[src/rtl/sram_82s21_ctl.sv]
// ---------------------------------------------------------------------------
// sram_82s21_ctl
//
// Synchronous initiator for one 82S21-style 32x2 write-while-read bipolar RAM.
// Takes single-cycle read/write requests from the datapath and produces the
// RAM pin sequence: the address is latched by driving CE low, a read uses a
// STROBE pulse, and a write uses the per-bit WE_N lines with a WCLK_N pulse.
// Each completed operation produces a one-cycle rsp_valid pulse.
//
// Optional feature macro: SRAM_82S21_CTL_VERIFY_EN
//   When defined, every write is followed by a readback of the same word.
//   rsp_err flags any masked bit of the readback that differs from the
//   written data.
//   When not defined, writes end after the recovery cycle and rsp_err is 0.
//
// Parameters
//   STROBE_CYCLES  cycles STROBE is held high for a read          (1..15)
//   WE_CYCLES      cycles WE_N/WCLK_N are held low for a write     (1..15)
//
// Ports
//   clk         system clock, rising edge
//   reset_n     asynchronous active-low reset
//   req_valid   request present
//   req_ready   controller idle; a request is accepted on valid && ready
//   req_we      1 = write, 0 = read
//   req_addr    word address
//   req_wdata   write data {bit1,bit0}
//   req_wmask   per-bit write enable (bit K drives ram_weK_n)
//   rsp_valid   one-cycle pulse: read data valid / write complete
//   rsp_rdata   last captured read data
//   rsp_err     readback mismatch, qualified by rsp_valid
//   ram_a       RAM address A4..A0
//   ram_i       RAM data inputs I1,I0
//   ram_ce      chip enable, active-low (address latches while low)
//   ram_we0_n   bit-0 write enable, active-low
//   ram_we1_n   bit-1 write enable, active-low
//   ram_wclk_n  write clock, active-low
//   ram_strobe  read strobe, active-high
//   ram_d       RAM data outputs D1,D0
// ---------------------------------------------------------------------------
module sram_82s21_ctl #(
   parameter int unsigned STROBE_CYCLES = 2,
   parameter int unsigned WE_CYCLES     = 2
) (
   input  logic       clk,
   input  logic       reset_n,
   input  logic       req_valid,
   output logic       req_ready,
   input  logic       req_we,
   input  logic [4:0] req_addr,
   input  logic [1:0] req_wdata,
   input  logic [1:0] req_wmask,
   output logic       rsp_valid,
   output logic [1:0] rsp_rdata,
   output logic       rsp_err,
   output logic [4:0] ram_a,
   output logic [1:0] ram_i,
   output logic       ram_ce,
   output logic       ram_we0_n,
   output logic       ram_we1_n,
   output logic       ram_wclk_n,
   output logic       ram_strobe,
   input  logic [1:0] ram_d
);

   typedef enum logic [2:0] {
      S_IDLE,
      S_SETUP,
      S_STRB,
      S_CAPT,
      S_WR,
      S_REC
   } state_t;

   // The down-counter is loaded with N-1 so that a phase lasts exactly N cycles.
   localparam logic [3:0] STRB_LOAD = 4'(STROBE_CYCLES - 1);
   localparam logic [3:0] WE_LOAD   = 4'(WE_CYCLES - 1);

   state_t     state;
   logic [3:0] cnt;
   logic       op_we;
   logic [1:0] mask_q;

`ifdef SRAM_82S21_CTL_VERIFY_EN
   logic       err_q;
   assign rsp_err = err_q;
`else
   assign rsp_err = 1'b0;
`endif

   always_ff @(posedge clk or negedge reset_n) begin
      if (!reset_n) begin
         state      <= S_IDLE;
         cnt        <= '0;
         op_we      <= 1'b0;
         mask_q     <= '0;
         req_ready  <= 1'b1;
         rsp_valid  <= 1'b0;
         rsp_rdata  <= '0;
         ram_a      <= '0;
         ram_i      <= '0;
         ram_ce     <= 1'b1;
         ram_we0_n  <= 1'b1;
         ram_we1_n  <= 1'b1;
         ram_wclk_n <= 1'b1;
         ram_strobe <= 1'b0;
`ifdef SRAM_82S21_CTL_VERIFY_EN
         err_q      <= 1'b0;
`endif
      end else begin
         // Response strobes are single-cycle by default.
         rsp_valid <= 1'b0;
`ifdef SRAM_82S21_CTL_VERIFY_EN
         err_q     <= 1'b0;
`endif
         case (state)
            S_IDLE: begin
               // req_ready is always high here, so valid alone means accept.
               if (req_valid) begin
                  ram_a     <= req_addr;
                  ram_i     <= req_wdata;
                  mask_q    <= req_wmask;
                  op_we     <= req_we;
                  ram_ce    <= 1'b0;
                  req_ready <= 1'b0;
                  state     <= S_SETUP;
               end
            end

            S_SETUP: begin
               if (op_we) begin
                  cnt        <= WE_LOAD;
                  ram_wclk_n <= 1'b0;
                  ram_we0_n  <= ~mask_q[0];
                  ram_we1_n  <= ~mask_q[1];
                  state      <= S_WR;
               end else begin
                  cnt        <= STRB_LOAD;
                  ram_strobe <= 1'b1;
                  state      <= S_STRB;
               end
            end

            S_STRB: begin
               if (cnt == 4'd0) begin
                  ram_strobe <= 1'b0;
                  state      <= S_CAPT;
               end else begin
                  cnt <= cnt - 4'd1;
               end
            end

            S_CAPT: begin
               rsp_rdata <= ram_d;
               rsp_valid <= 1'b1;
               ram_ce    <= 1'b1;
               req_ready <= 1'b1;
               state     <= S_IDLE;
`ifdef SRAM_82S21_CTL_VERIFY_EN
               // Only a write readback can mismatch; ram_i still holds wdata.
               err_q     <= op_we & (|((ram_d ^ ram_i) & mask_q));
`endif
            end

            S_WR: begin
               if (cnt == 4'd0) begin
                  ram_wclk_n <= 1'b1;
                  ram_we0_n  <= 1'b1;
                  ram_we1_n  <= 1'b1;
                  state      <= S_REC;
               end else begin
                  cnt <= cnt - 4'd1;
               end
            end

            S_REC: begin
`ifdef SRAM_82S21_CTL_VERIFY_EN
               // CE stays low; readback reuses the read strobe/capture path.
               cnt        <= STRB_LOAD;
               ram_strobe <= 1'b1;
               state      <= S_STRB;
`else
               rsp_valid <= 1'b1;
               ram_ce    <= 1'b1;
               req_ready <= 1'b1;
               state     <= S_IDLE;
`endif
            end

            default: begin
               ram_ce     <= 1'b1;
               ram_we0_n  <= 1'b1;
               ram_we1_n  <= 1'b1;
               ram_wclk_n <= 1'b1;
               ram_strobe <= 1'b0;
               req_ready  <= 1'b1;
               state      <= S_IDLE;
            end
         endcase
      end
   end

endmodule

[config.mk]
export PLATFORM = asap7
export DESIGN_NAME = sram_82s21_ctl
export DESIGN_NICKNAME = d
export VERILOG_FILES = /design/src/rtl/sram_82s21_ctl.sv
export SDC_FILE = /design/constraint.sdc
export NUM_CORES = 1
export LEC_CHECK = 0
export BUFFER_PORTS_ARGS = -buffer_cell BUFx2_ASAP7_75t_R
export CAP_MARGIN = 10
export CORE_ASPECT_RATIO = 0.7
export CORE_MARGIN = 1.2
export CORE_UTILIZATION = 35
export CORNER = WC
export CTS_CLUSTER_DIAMETER = 10
export DETAILED_ROUTE_END_ITERATION = 12
export PLACE_DENSITY = 0.62
export SYNTH_ARGS = -nofsm -noshare
export SYNTH_HDL_FRONTEND = slang
export SYNTH_SLANG_ARGS = --single-unit
export TNS_END_PERCENT = 10
[constraint.sdc]
# times in ps, capacitances in fF
create_clock -name clk -period 540 [get_ports clk]
set_input_delay 27 -clock clk [delete_from_list [all_inputs] [get_ports clk]]
set_output_delay 27 -clock clk [all_outputs]
set_load 1 [all_outputs]
# Word level (Yosys, flattened, before mapping)
# Index checks and enable logic that the tools add are counted.
[op_classes]
add_sub_neg = 1
n_eq_ne = 11
mux = 20
bitwise = 5
n_reduce_logical = 14
[op_table]
columns = ["op", "count"]
rows = [
  ["two-way mux 3 bit", 4],
  ["!= test 2 bit, second input constant", 6],
  ["case mux 1 bit (3 select lines)", 4],
  ["case mux 3 bit (4 select lines)", 1],
  ["AND reduction 3 bit", 3],
  ["two-way mux 1 bit", 8],
  ["case mux 4 bit (2 select lines)", 1],
  ["OR reduction 4 bit", 2],
  ["== test 3 x 2 -> 1 bit, second input constant", 2],
  ["== test 3 bit, second input constant", 2],
  ["AND reduction 2 bit", 3],
  ["inverter 1 bit", 5],
  ["zero test 4 bit", 1],
  ["two-way mux 4 bit", 1],
  ["OR reduction 2 bit", 2],
  ["subtractor 4 x 1 -> 4 bit, second input constant", 1],
  ["== test 3 x 1 -> 1 bit, second input constant", 1],
  ["zero test 3 bit", 1],
  ["OR reduction 3 bit", 1],
  ["case mux 1 bit (2 select lines)", 1],
  ["nonzero test 2 bit", 1],
]
[word_totals]
ff_bits = 25
in_bits = 15
output_inout_bits = 17
word_cells = 64

# Depth between registers and ports, before layout
# Gate-level depths: netlist of the first run.
[depth]
depth_word = 4
ltp_mapped = 5
ltp_nobuf = 3

# Worst setup path after synthesis of the first run
# No wires, ideal clock.
[synth_path]
kind = "register to register"
from = "reg state[0]"
to = "reg ram_we0_n"
setup_ps = 10.6
arrival_ps = 313.0
required_ps = 529.4
slack_ps = 216.5
stages_incl_launch_ff = 6
n_path_buf = 2
period_less_slack_ps = 323.5
cell_sequence = "DFFASRHQNx1 -> BUFx6f -> AND5x1 -> OR4x1 -> OA211x2 -> BUFx6f"
[synth_via]
elab_chain_len = 4
word_cells_on_any_way = 12
classes_between = "7 x eq/ne; 1 x mux; 1 x bitwise; 3 x reduce/logical"
[synth_lines]
columns = ["item", "line_no", "text"]
rows = [
  ["from (decl)", "79", "state_t state;"],
  ["from (signal assigned)", "93", "state <= S_IDLE;"],
  ["from (signal assigned)", "126", "state <= S_SETUP;"],
  ["from (signal assigned)", "136", "state <= S_WR;"],
  ["== test 3 x 2 -> 1 bit (tied with other cells)", "116", "case (state)"],
  ["OR reduction 4 bit (no source line)", "-", ""],
  ["inverter 1 bit (no source line)", "-", ""],
  ["AND reduction 3 bit (no source line)", "-", ""],
  ["to (signal assigned)", "134", "ram_we0_n <= ~mask_q[0];"],
  ["to (decl)", "59", "output logic ram_we0_n,"],
]
# Several ways; a longest one is shown, not always the timed one.
# A chain may end at the register's enable or synchronous reset.

# Final worst setup path of the first run
[layout_path]
from = "reg state[0]"
to = "reg ram_a[0]"
[layout_via]
elab_chain_len = 2
[layout_lines]
columns = ["item", "line_no", "text"]
rows = [
  ["zero test 3 bit", "116", ""],
  ["AND reduction 2 bit (no source line)", "-", ""],
  ["to (signal assigned)", "120", "ram_a <= req_addr;"],
  ["to (decl)", "56", "output logic [4:0] ram_a,"],
]
# No other way between the ends.

==> qor.log, run 1 <==
qor: outcome.status finished clean
qor: sta.drv_slew 0
qor: clock_tree.cts_buffer_depth 2
qor: worst_setup_path.timing.critical_path.to ram_a[0]
qor: finish.instances_no_fill 257
qor: drt.postRouteWirelength 400 µm
qor: pwr.power.switching 0.0000887 W
qor: worst_setup_path.timing.critical_path.from_type flip-flop
qor: worst_setup_path.worstPathCellList AND4x1 > BUFx2 > OA21x2
qor: logic_synthesis.synth_area_per_cell 0.143 µm²
qor: clock_tree.clk_root_buffer_cell BUFx2
qor: place.post_dp_cell_area 23.6 µm²
qor: place.place.detailed.hpwl 283 µm
qor: drt.firstDrtPassIters 2
qor: pwr.leak 229 nW
qor: finish.final_net_count 229
qor: worst_setup_path.cp-end-kind flip-flop
qor: sta.finClkSkew 9.68 ps
qor: clock_tree.post_cts.repair.setup_buffers 0
qor: sta.finalHoldWorstSlack 4.35 ps
qor: worst_setup_path.critPathMaxFanout 20
qor: place.placedCellCount 229
qor: worst_setup_path.critical_path_depth 3
qor: worst_setup_path.worst-endpoint-arrival 460 ps
qor: finish.design_area 25.6 µm²
qor: grt.gr-total-overflow 0
qor: logic_synthesis.mappedNetlistArea 20.1 µm²
qor: logic_synthesis.simple_gate_share_of_the_synthesized_area 21.7%
qor: pwr.switching_power_share_of_the_total 39.6%
qor: worst_setup_path.worstPathBufferInverterCount 1
qor: drt.vias 1496
qor: clock_tree.clk_pin_slew 76 ps
qor: floorplanning.initial_utilization 37.6%
qor: floorplanning.placeableCoreArea 53.6 µm²
qor: pwr.internal_power 0.000135 W
qor: pwr.p_per_area 8740 nW/µm²
qor: clock_tree.worstSkewPairLatency 79 ps
qor: place.placement.io_buffers 30
qor: drt.antenna_left 0
qor: logic_synthesis.synth_cell_types 33
qor: sta.period_minus_slack 404 ps
qor: pwr.power.sequential.fraction 39.4%
qor: logic_synthesis.largest_family_of_logic_cells_by_synthesized_area simple AND/OR/NAND/NOR gates
qor: drt.routedWlPerCell 1.56 µm
qor: grt.first_pass_grt_wire_length 667 µm
qor: worst_setup_path.worst_path_class_setup flip-flop to flip-flop
qor: sta.post-route-period-util 74.9%
qor: grt.grt_pass1_vias 1504
qor: sta.fmax 2.47 GHz
qor: clock_tree.cts_hold_buffers 24
qor: logic_synthesis.synthesis_warnings 1
qor: sta.totalNegativeSetupSlack 0 ps
qor: floorplanning.floorplan.die_area 100 µm²
qor: floorplanning.floorplan.rows 22
qor: grt.grt_start_max_net_pins 22
qor: floorplanning.io_pins 32
qor: worst_setup_path.critical_path.top_delay_family flip-flops
qor: finish.layout.core_utilization 47.9%
qor: drt.drt_iter0_drc 23
qor: worst_setup_path.timing.critical_path.from state[0]
qor: logic_synthesis.synth_cells 141
qor: sta.tightestPinTransition 175 ps
qor: clock_tree.clkSinkCount 25
qor: worst_setup_path.cp_data_required_time 596 ps
qor: hold_path.holdCritStartpoint req_addr[0]
qor: logic_synthesis.synthXorXnorAreaFrac 1.59%
qor: sta.grt_setup_unrepaired false
qor: logic_synthesis.synth_seq_area_share 47.1%
qor: clock_tree.clock_tree_from_tritoncts done
qor: floorplanning.die_h 8.74 µm
qor: grt.gr-usage-all-layers 4.98%
qor: worst_setup_path.worst_r2r_endpoint ram_a[0]
qor: clock_tree.cts-htree-levels 1
qor: clock_tree.cts_repair_resizes 0
qor: finish.n_diodes 0
qor: clock_tree.cts_buffers 3
qor: drt.drt_drc_violations_left 0
qor: sta.setup_viol_count_final 0
qor: pwr.ir_worst_vdd 2.92 mV
qor: logic_synthesis.synth_compound_area_share 16.7%
qor: finish.area_growth_syn_to_layout 27.5%
qor: pwr.clockPowerShare 9.1%
qor: logic_synthesis.synth-seq-cells 25
qor: worst_setup_path.critPathMaxStageDelay 169 ps
qor: logic_synthesis.post_synth_fa_ha_maj_area_fraction 0.652%
qor: worst_setup_path.reg2reg_from state[0]
qor: sta.timing.final.hold_violations 0
qor: pwr.p_comb_share 51.5%
qor: job.timing.max_cap.violations 0
qor: finish.fillerInstances 286
qor: worst_setup_path.r2r.worst_path.cells 3
qor: place.globalplace.congestion 0.536
qor: hold_path.worstHoldPathType primary input to flip-flop
qor: worst_setup_path.setup.reg_to_reg.worst_slack 136 ps
qor: drt.viasPerCell 5.82
qor: floorplanning.die_w 11.5 µm
qor: sta.maxSlewHeadroom 45.3%
qor: worst_setup_path.cp_slowest_cell DFFASRHQNx1
qor: finish.post_route_cells_drive_above_1_share 40.8%
area by class of cell:
class / instances / area (µm²) / area share, %
clock buffers: 3 / 0.219 / 0.853
clock inverters: 1 / 0.117 / 0.455
tie cells: 26 / 1.14 / 4.43
inverters: 23 / 1.02 / 3.98
multi-input cells: 77 / 8.16 / 31.8
repair buffers: 58 / 4.23 / 16.5
well taps: 44 / 1.28 / 5.00
flip-flops and latches: 25 / 9.48 / 37.0
sequential cells by signal, summed over array words and instances, names as in the netlist:
name / cells
cnt: 4
mask_q: 2
op_we: 1
ram_a: 5
ram_ce: 1
ram_i: 2
ram_strobe: 1
ram_wclk_n: 1
ram_we0_n: 1
ram_we1_n: 1
rsp_rdata: 2
rsp_valid: 1
state: 3
stage by stage:
| stage | total power, W | setup WS [ps] |
|---|---|---|
| 3_3_place_gp | 0.000200 | 157 |
| 5_1_grt | 0.000235 | 125 |
| 3_5_place_dp | 0.000203 | 151 |
| 2_1_floorplan | 0.000189 | 216 |
| 4_1_cts | 0.000225 | 141 |
| 6_report | 0.000224 | 136 |
layer usage:
| metal | GRT usage, % | up-vias | wire length, µm |
|---|---|---|---|
| M3 | 9.88 | 75 | 189 |
| M6 | 0 | 0 | 0 |
| M2 | 10.5 | 821 | 161 |
| M7 | 0 | - | 0 |
| M5 | 1.55 | 0 | 16 |
| M4 | 2.38 | 21 | 32 |
| M1 | - | 579 | - |
Yosys cell counts, drive strengths merged:
library cell	n	area share, %
MAJ	1	0.65
TIEHI	1	0.22
AO32	1	0.58
AO221	1	0.72
AND2	6	2.6
AND5	1	0.58
BUF	14	6.8
OAI21	1	0.58
XNOR2	1	0.80
OA31	1	1.1
OR4	5	2.5
AND3	7	3.0
DFFASRHQN	25	47
XOR2	1	0.80
NOR2	10	4.3
OR5	2	1.2
TIELO	1	0.22
NOR3	3	2.4
AO21	11	4.8
OR3	2	0.87
OA22	1	0.72
INV	23	5.1
AO31	2	2.3
NAND2	5	2.2
OA21	7	3.6
OR2	1	0.43
AOI21	1	0.58
AND4	3	1.5
OA211	3	1.7
power by group through the flow:
| stage | clock (W) | combinational [W] | sequential, W |
|---|---|---|---|
| detailed placement | 0 | 0.000114 | 0.0000894 |
| global placement | 0 | 0.000111 | 0.0000889 |
| CTS | 0.0000208 | 0.000116 | 0.0000883 |
| global route | 0.0000218 | 0.000123 | 0.0000903 |
| finish | 0.0000204 | 0.000115 | 0.0000883 |
| floorplan | 0 | 0.000109 | 0.0000802 |
worst min-delay path: stages:
cell and delay [ps]:
BUFx2 23, BUFx2 26, INVx1 12, NAND2x1 12, OA21x2 23
placed cells by master, fill, tap and decap left out, drive strengths merged:
cell / count
OA21: 7
DFFASRHQN: 25
AO221: 1
MAJ: 1
BUF: 61
NAND2: 5
TIEHI: 25
AND3: 7
AOI21: 1
OAI21: 1
XOR2: 1
OR3: 2
OR5: 2
AO31: 2
XNOR2: 1
NOR3: 3
OA22: 1
AND2: 6
AO21: 11
OR2: 1
INV: 24
AND5: 1
AO32: 1
OA31: 1
OR4: 5
AND4: 3
OA211: 3
NOR2: 10
TIELO: 1
kinds of logic after synthesis:
kind of cell / count (synthesis)
other cells: 2
compound gates: 29
fa+ha+maj: 1
simple gates: 45
buf+inv: 37
xor+xnor: 2
flops: 25
how the worst min path moves through the flow:
stage | cells after the start | endpoint | slack [ps]
after floorplan | 0 | ram_ce | -16
after global routing | 5 | ram_a[0] | 3
after CTS | 5 | ram_a[0] | 2
after global placement | 2 | ram_i[0] | 63
after detailed placement | 2 | mask_q[0] | 63
final | 5 | ram_a[0] | 4
Power figures use the tool's default switching activity.
==> run 2: changes to the inputs <==
PLACE_DENSITY = 0.63   (was 0.62)
clock period = 360 ps   (was 540 ps; I/O delays follow)
==> run 2 against run 1 <==
Net effect:
- maximum frequency up 20%
- die area unchanged
- cell count up 1.2%
- global-route usage about the same
- clock power up 38%
- highest routed layer unchanged
==> qor.log, run 2 (synthesis gave the netlist of run 1 again) <==
qor: drt.drt_drc_violations_left 0 [unchanged]
qor: floorplanning.die_h 8.74 µm [unchanged]
qor: worst_setup_path.critPathMaxStageDelay 149 ps [-20 ps]
qor: finish.final_net_count 232 [+1.3%]
qor: job.timing.max_cap.violations 0 [unchanged]
qor: outcome.status finished clean
qor: clock_tree.cts_buffers 3 [unchanged]
qor: sta.tightestPinTransition 139 ps [-35.8 ps]
qor: drt.viasPerCell 5.79 [-0.49%]
qor: clock_tree.cts_repair_resizes 0 [unchanged]
qor: grt.gr-total-overflow 0 [unchanged]
qor: clock_tree.clkSinkCount 25 [unchanged]
qor: worst_setup_path.worstPathCellList INVx2 > OR5x1 > OA211x2
qor: worst_setup_path.worst_path_class_setup flip-flop to flip-flop
qor: worst_setup_path.cp_slowest_cell DFFASRHQNx1
qor: worst_setup_path.worstPathBufferInverterCount 1 [unchanged]
qor: finish.fillerInstances 283 [-1.0%]
qor: sta.post-route-period-util 93.6% [+19 points]
qor: grt.first_pass_grt_wire_length 654 µm [-1.9%]
qor: drt.routedWlPerCell 1.54 µm [-0.91%]
qor: drt.firstDrtPassIters 3 [+1]
qor: hold_path.worstHoldPathType primary input to asynchronous set/reset pin
qor: sta.finClkSkew 7.66 ps [-2.01 ps]
qor: clock_tree.clk_pin_slew 66 ps [-9 ps]
qor: finish.design_area 25.9 µm² [+0.97%]
qor: clock_tree.cts_buffer_depth 2 [unchanged]
qor: worst_setup_path.critPathMaxFanout 9 [-55%]
qor: sta.drv_slew 0 [unchanged]
qor: worst_setup_path.cp_data_required_time 434 ps [-162 ps]
qor: worst_setup_path.timing.critical_path.from_type flip-flop
qor: grt.gr-usage-all-layers 4.96% [-0.016 points]
qor: finish.n_diodes 0 [unchanged]
qor: finish.largest_reg_flops 5 [unchanged]
qor: pwr.power 0.000339 W [+51%]
qor: clock_tree.worstSkewPairLatency 75 ps [-4 ps]
qor: sta.fmax 2.97 GHz [+20%]
qor: sta.period_minus_slack 337 ps [-67.5 ps]
qor: finish.post_route_cells_drive_above_1_share 41.7% [+0.82 points]
qor: place.place.detailed.hpwl 284 µm [+0.35%]
qor: clock_tree.cts-htree-levels 1 [unchanged]
qor: drt.antenna_left 0 [unchanged]
qor: grt.grt_pass1_vias 1360 [-9.6%]
qor: place.post_dp_cell_area 23.9 µm² [+1.5%]
qor: sta.totalNegativeSetupSlack 0 ps [unchanged]
qor: pwr.p_per_area 13100 nW/µm² [+50%]
qor: worst_setup_path.critical_path.top_delay_family flip-flops
qor: drt.vias 1506 [+0.67%]
qor: place.globalplace.congestion 0.544 [+1.6%]
qor: worst_setup_path.worst-endpoint-arrival 411 ps [-49 ps]
qor: floorplanning.die_w 11.5 µm [unchanged]
qor: sta.final.setup.worst_slack 23.2 ps [-112 ps]
qor: drt.postRouteWirelength 401 µm [+0.25%]
qor: finish.area_growth_syn_to_layout 28.7%
qor: floorplanning.placeableCoreArea 53.6 µm² [unchanged]
qor: worst_setup_path.cp-end-kind flip-flop
qor: sta.setup_viol_count_final 0 [unchanged]
qor: grt.grt_start_max_net_pins 21 [-4.5%]
qor: finish.reg_top3 ram_a x5, cnt x4, state x3
qor: finish.largest-register ram_a
qor: finish.layout_common_cells BUFx2 (62), DFFASRHQNx1 (25), TIEHIx1 (25)
qor: worst_setup_path.timing.critical_path.from state[1]
qor: floorplanning.io_pins 32 [unchanged]
qor: finish.layout.cells.most_common BUFx2
qor: place.placement.io_buffers 30 [unchanged]
qor: drt.drt_iter0_drc 23 [unchanged]
qor: sta.grt_setup_unrepaired false
qor: place.placedCellCount 233 [+1.7%]
qor: sta.timing.final.hold_violations 0 [unchanged]
qor: pwr.leak 234 nW [+2.4%]
qor: floorplanning.initial_utilization 37.6% [unchanged]
qor: floorplanning.floorplan.rows 22 [unchanged]
qor: finish.instances_no_fill 260 [+1.2%]
qor: sta.maxSlewHeadroom 56.5% [+11 points]
qor: place.preCtsSetupSlack 31.5 ps [-119 ps]
qor: worst_setup_path.reg2reg_from state[1]
qor: floorplanning.floorplan.die_area 100 µm² [unchanged]
qor: clock_tree.clock_tree_from_tritoncts done
qor: clock_tree.clk_root_buffer_cell BUFx2
qor: pwr.ir_worst_vdd 3.90 mV [+34%]
[run 2: changes by cell type in the layout (fill, tap and decap cells not counted)]
cell | previous run | this run
BUFx2 | 61 | 62
BUFx3 | 0 | 2
BUFx5 | 0 | 1
INVx6 | 1 | 0
[run 2: repair_timing]
| action | 4_1_cts | 5_1_grt |
|---|---|---|
| setup buffers | 0 | 0 |
| setup endpoints to repair | 0 | 0 |
| hold buffers | 22 | 1 |
| hold endpoints to repair | 28 | 1 |
[run 2: stage by stage]
step,utilization (%),hold WS [ps]
after floorplan,-,-24.8
after global placement,44.7,48.3
final,48.3,1.37
after CTS,48.2,2.11
after detailed placement,44.7,48.5
after global routing,48.3,3.43
[run 2: worst register-to-register path: stages (launching register included)]
cell	delay, ps
DFFASRHQNx1	149
INVx2	52
OR5x1	78
OA211x2	58
[run 2: worst paths after layout]
path | endpoint | cells past startpoint | slack (ps)
worst max-delay path | ram_we1_n | 3 | 23
worst min-delay path | ram_a[3] | 4 | 1
worst max register to register | ram_we1_n | 3 | 23
worst min register to register | cnt[3] | 1 | 98
max in group asynchronous | ram_wclk_n | 4 | 253
min in group clk | ram_ce | 4 | 9
[run 2: routing by layer]
layer	vias to the layer above	track usage (%)	wire, µm
M7	-	0	0
M6	0	0	0
M5	0	1.25	15
M4	21	2.27	38
M3	87	8.85	176
M2	813	11.9	171
M1	585	-	-
[run 2: cell type report]
cell class,count,area (µm²),share of cell area [%]
flip-flops and latches,25,9.48,36.6
multi-input cells,77,8.16,31.5
repair buffers,61,4.52,17.5
well taps,44,1.28,4.95
tie cells,26,1.14,4.39
inverters,23,1.02,3.94
clock buffers,4,0.292,1.13
[run 2: power by group]
part | internal, W | switching (W) | leakage, nW
Sequential | 0.000101 | 0.0000273 | 58.3
Combinational | 0.0000971 | 0.0000850 | 172
Clock | 0.00000885 | 0.0000194 | 3.77
Total | 0.000207 | 0.000132 | 234
==> run 3: changes to the inputs <==
--- a/config.mk
+++ b/config.mk
@@ -8,6 +8,6 @@
 export BUFFER_PORTS_ARGS = -buffer_cell BUFx2_ASAP7_75t_R
-export CAP_MARGIN = 10
+export CAP_MARGIN = 20
 export CORE_ASPECT_RATIO = 0.7
 export CORE_MARGIN = 1.2
-export CORE_UTILIZATION = 35
+export CORE_UTILIZATION = 39
 export CORNER = WC
@@ -15,3 +15,3 @@
 export DETAILED_ROUTE_END_ITERATION = 12
-export PLACE_DENSITY = 0.63
+export PLACE_DENSITY = 0.69
 export SYNTH_ARGS = -nofsm -noshare
==> constraint.sdc (replaced) <==
# times in ps, capacitances in fF
create_clock -name clk -period 360 [get_ports clk]
set_input_delay 54 -clock clk [delete_from_list [all_inputs] [get_ports clk]]
set_output_delay 54 -clock clk [all_outputs]
set_load 1 [all_outputs]
==> run 3 against run 2 <==
Net effect:
- critical path depth increased by 1
- highest routed layer unchanged
- sequential share of layout area increased by 0.97 points
- count of clock-buffer cells in the layout decreased by 1
- maximum frequency about the same
- sequential power decreased by 6%
- routed wire length decreased by 11%
- setup slack improved by 0.11 ps
- total power increased by 0.69%
- core utilization increased by 3.8 points
- cell count decreased by 4.2%
- combinational power increased by 6%
- first-iteration DRC count increased by 120%
==> qor.log, run 3 (synthesis gave the netlist of run 1 again) <==
qor: clock_tree.cts_buffer_depth 2 [unchanged]
qor: finish.n_diodes 0 [unchanged]
qor: drt.vias 1454 [-3.5%]
qor: pwr.p_per_area 13500 nW/µm² [+3.4%]
qor: place.post_dp_cell_area 24.0 µm² [+0.49%]
qor: grt.grt_pass1_vias 1308 [-3.8%]
qor: worst_setup_path.timing.critical_path.from_type flip-flop
qor: finish.layout_common_cells BUFx2 (52), DFFASRHQNx1 (25), TIEHIx1 (25)
qor: finish.area_growth_syn_to_layout 25.4%
qor: sta.maxSlewHeadroom 43.6% [-13 points]
qor: clock_tree.clock_tree_from_tritoncts done
qor: sta.grt_setup_unrepaired false
qor: pwr.power 0.000341 W [+0.69%]
qor: pwr.ir_worst_vdd 4.77 mV [+22%]
qor: finish.largest_reg_flops 5 [unchanged]
qor: sta.timing.final.hold_violations 0 [unchanged]
qor: finish.final_net_count 223 [-3.9%]
qor: sta.setup_viol_count_final 0 [unchanged]
qor: sta.finClkSkew 8.81 ps [+1.15 ps]
qor: drt.postRouteWirelength 355 µm [-11%]
qor: sta.drv_slew 0 [unchanged]
qor: hold_path.worstHoldPathType primary input to flip-flop
qor: finish.ff_latch_area 9.48 µm² [unchanged]
qor: drt.viasPerCell 5.84 [+0.81%]
qor: floorplanning.floorplan.rows 21 [-4.5%]
qor: finish.post_route_cells_drive_above_1_share 39.1% [-2.5 points]
qor: finish.multi_input_area 8.16 µm² [unchanged]
qor: drt.antenna_left 0 [unchanged]
qor: finish.layout.cells.most_common BUFx2
qor: finish.largest-register ram_a
qor: finish.reg_top3 ram_a x5, cnt x4, state x3
qor: worst_setup_path.cp_slowest_cell DFFASRHQNx1
qor: pwr.leak 227 nW [-2.9%]
qor: clock_tree.cts-htree-levels 1 [unchanged]
qor: grt.gr-total-overflow 0 [unchanged]
qor: place.place.detailed.hpwl 272 µm [-4.2%]
qor: floorplanning.floorplan.die_area 92.4 µm² [-7.8%]
qor: clock_tree.cts_buffers 3 [unchanged]
qor: finish.layout.core_utilization 52.1% [+3.8 points]
qor: drt.routedWlPerCell 1.43 µm [-7.6%]
qor: worst_setup_path.worstPathBufferInverterCount 1 [unchanged]
qor: worst_setup_path.cp-end-kind flip-flop
qor: job.timing.max_cap.violations 0 [unchanged]
qor: drt.firstDrtPassIters 2 [-1]
qor: floorplanning.placeableCoreArea 48.4 µm² [-9.7%]
qor: clock_tree.worstSkewPairLatency 76 ps [about the same]
qor: finish.design_area 25.2 µm² [-2.6%]
qor: clock_tree.cts_repair_resizes 0 [unchanged]
qor: place.globalplace.congestion 0.531 [-2.5%]
qor: sta.period_minus_slack 337 ps [-0.111 ps]
qor: sta.finalHoldWorstSlack 13.6 ps [+12.2 ps]
qor: place.placement.io_buffers 30 [unchanged]
qor: worst_setup_path.critical_path.top_delay_family flip-flops
qor: grt.grt_start_max_net_pins 26 [+24%]
qor: worst_setup_path.worst-endpoint-arrival 383 ps [-28 ps]
qor: sta.totalNegativeSetupSlack 0 ps [unchanged]
qor: grt.gr-usage-all-layers 4.93% [-0.039 points]
qor: floorplanning.initial_utilization 41.6% [+4.0 points]
qor: drt.drt_iter0_drc 51 [+120%]
qor: floorplanning.die_h 8.41 µm [-3.8%]
qor: clock_tree.clkSinkCount 25 [unchanged]
qor: sta.post-route-period-util 93.5% [about the same]
qor: worst_setup_path.worstPathCellList BUFx3 > XNOR2x2 > OR4x1 > OAI21x1
qor: floorplanning.io_pins 32 [unchanged]
qor: floorplanning.die_w 11.0 µm [-4.2%]
qor: sta.fmax 2.97 GHz [about the same]
qor: drt.drt_drc_violations_left 0 [unchanged]
qor: worst_setup_path.worst_path_class_setup flip-flop to flip-flop
qor: outcome.status finished clean
qor: worst_setup_path.critPathMaxStageDelay 108 ps [-41 ps]
qor: finish.fillerInstances 276 [-2.5%]
qor: grt.first_pass_grt_wire_length 583 µm [-11%]
qor: clock_tree.clk_root_buffer_cell BUFx2
qor: worst_setup_path.critPathMaxFanout 13 [+4]
qor: worst_setup_path.cp_data_required_time 407 ps [-27 ps]
qor: clock_tree.clk_pin_slew 68 ps [+2 ps]
qor: sta.tightestPinTransition 180 ps [+41.2 ps]
-- run 3: timing repair --
item	in CTS	in global routing
hold endpoints to repair	30	0
setup buffers	0	1
endpoints found under the setup margin	0	3
hold buffers	10	0
-- run 3: tightest hold or removal path, stage by stage --
cell and delay, ps:
BUFx2 23, INVx1 12, NAND2x1 12, OA21x2 23
-- run 3: per-layer routing --
metal	track usage, %	vias up	wire [µm]
M6	0	0	0
M7	0	-	0
M2	10.8	781	142
M3	8.79	80	152
M5	2.35	0	28
M4	2.44	26	33
M1	-	567	-
-- run 3: per-stage QoR --
step / instances / setup WS (ps)
6_report: 249 / 23.3
5_1_grt: 249 / 14.1
4_1_cts: 248 / 2.99
3_5_place_dp: 234 / 19.8
3_3_place_gp: 234 / 24.5
2_1_floorplan: 165 / 36.5
-- run 3: worst paths after layout --
kind	startpoint	end	slack [ps]	cells after the start
setup / recovery	state[1]	cnt[1]	23	4
hold / removal	req_addr[0]	ram_a[0]	14	4
setup reg to reg	state[1]	cnt[1]	23	4
hold reg to reg	cnt[3]	cnt[3]	98	1
max in group asynchronous	reset_n	ram_we0_n	249	2
min in group asynchronous	reset_n	rsp_valid	19	2
-- run 3: power by group --
| part | total (W) | leakage [nW] | internal (W) | switching [W] |
|---|---|---|---|---|
| combinational | 0.000193 | 165 | 0.000100 | 0.0000930 |
| sequential | 0.000120 | 58.3 | 0.000101 | 0.0000191 |
| clock | 0.0000276 | 4.24 | 0.00000799 | 0.0000196 |
| total | 0.000341 | 227 | 0.000209 | 0.000132 |
-- run 3: area by class of cell --
type                    instances  area share [%]
multi-input cells              77            32.4
repair buffers                 52            15.4
well taps                      42            4.86
inverters                      23            4.05
tie cells                      26            4.51
clock inverters                 1           0.347
flip-flops and latches         25            37.6
clock buffers                   3           0.867
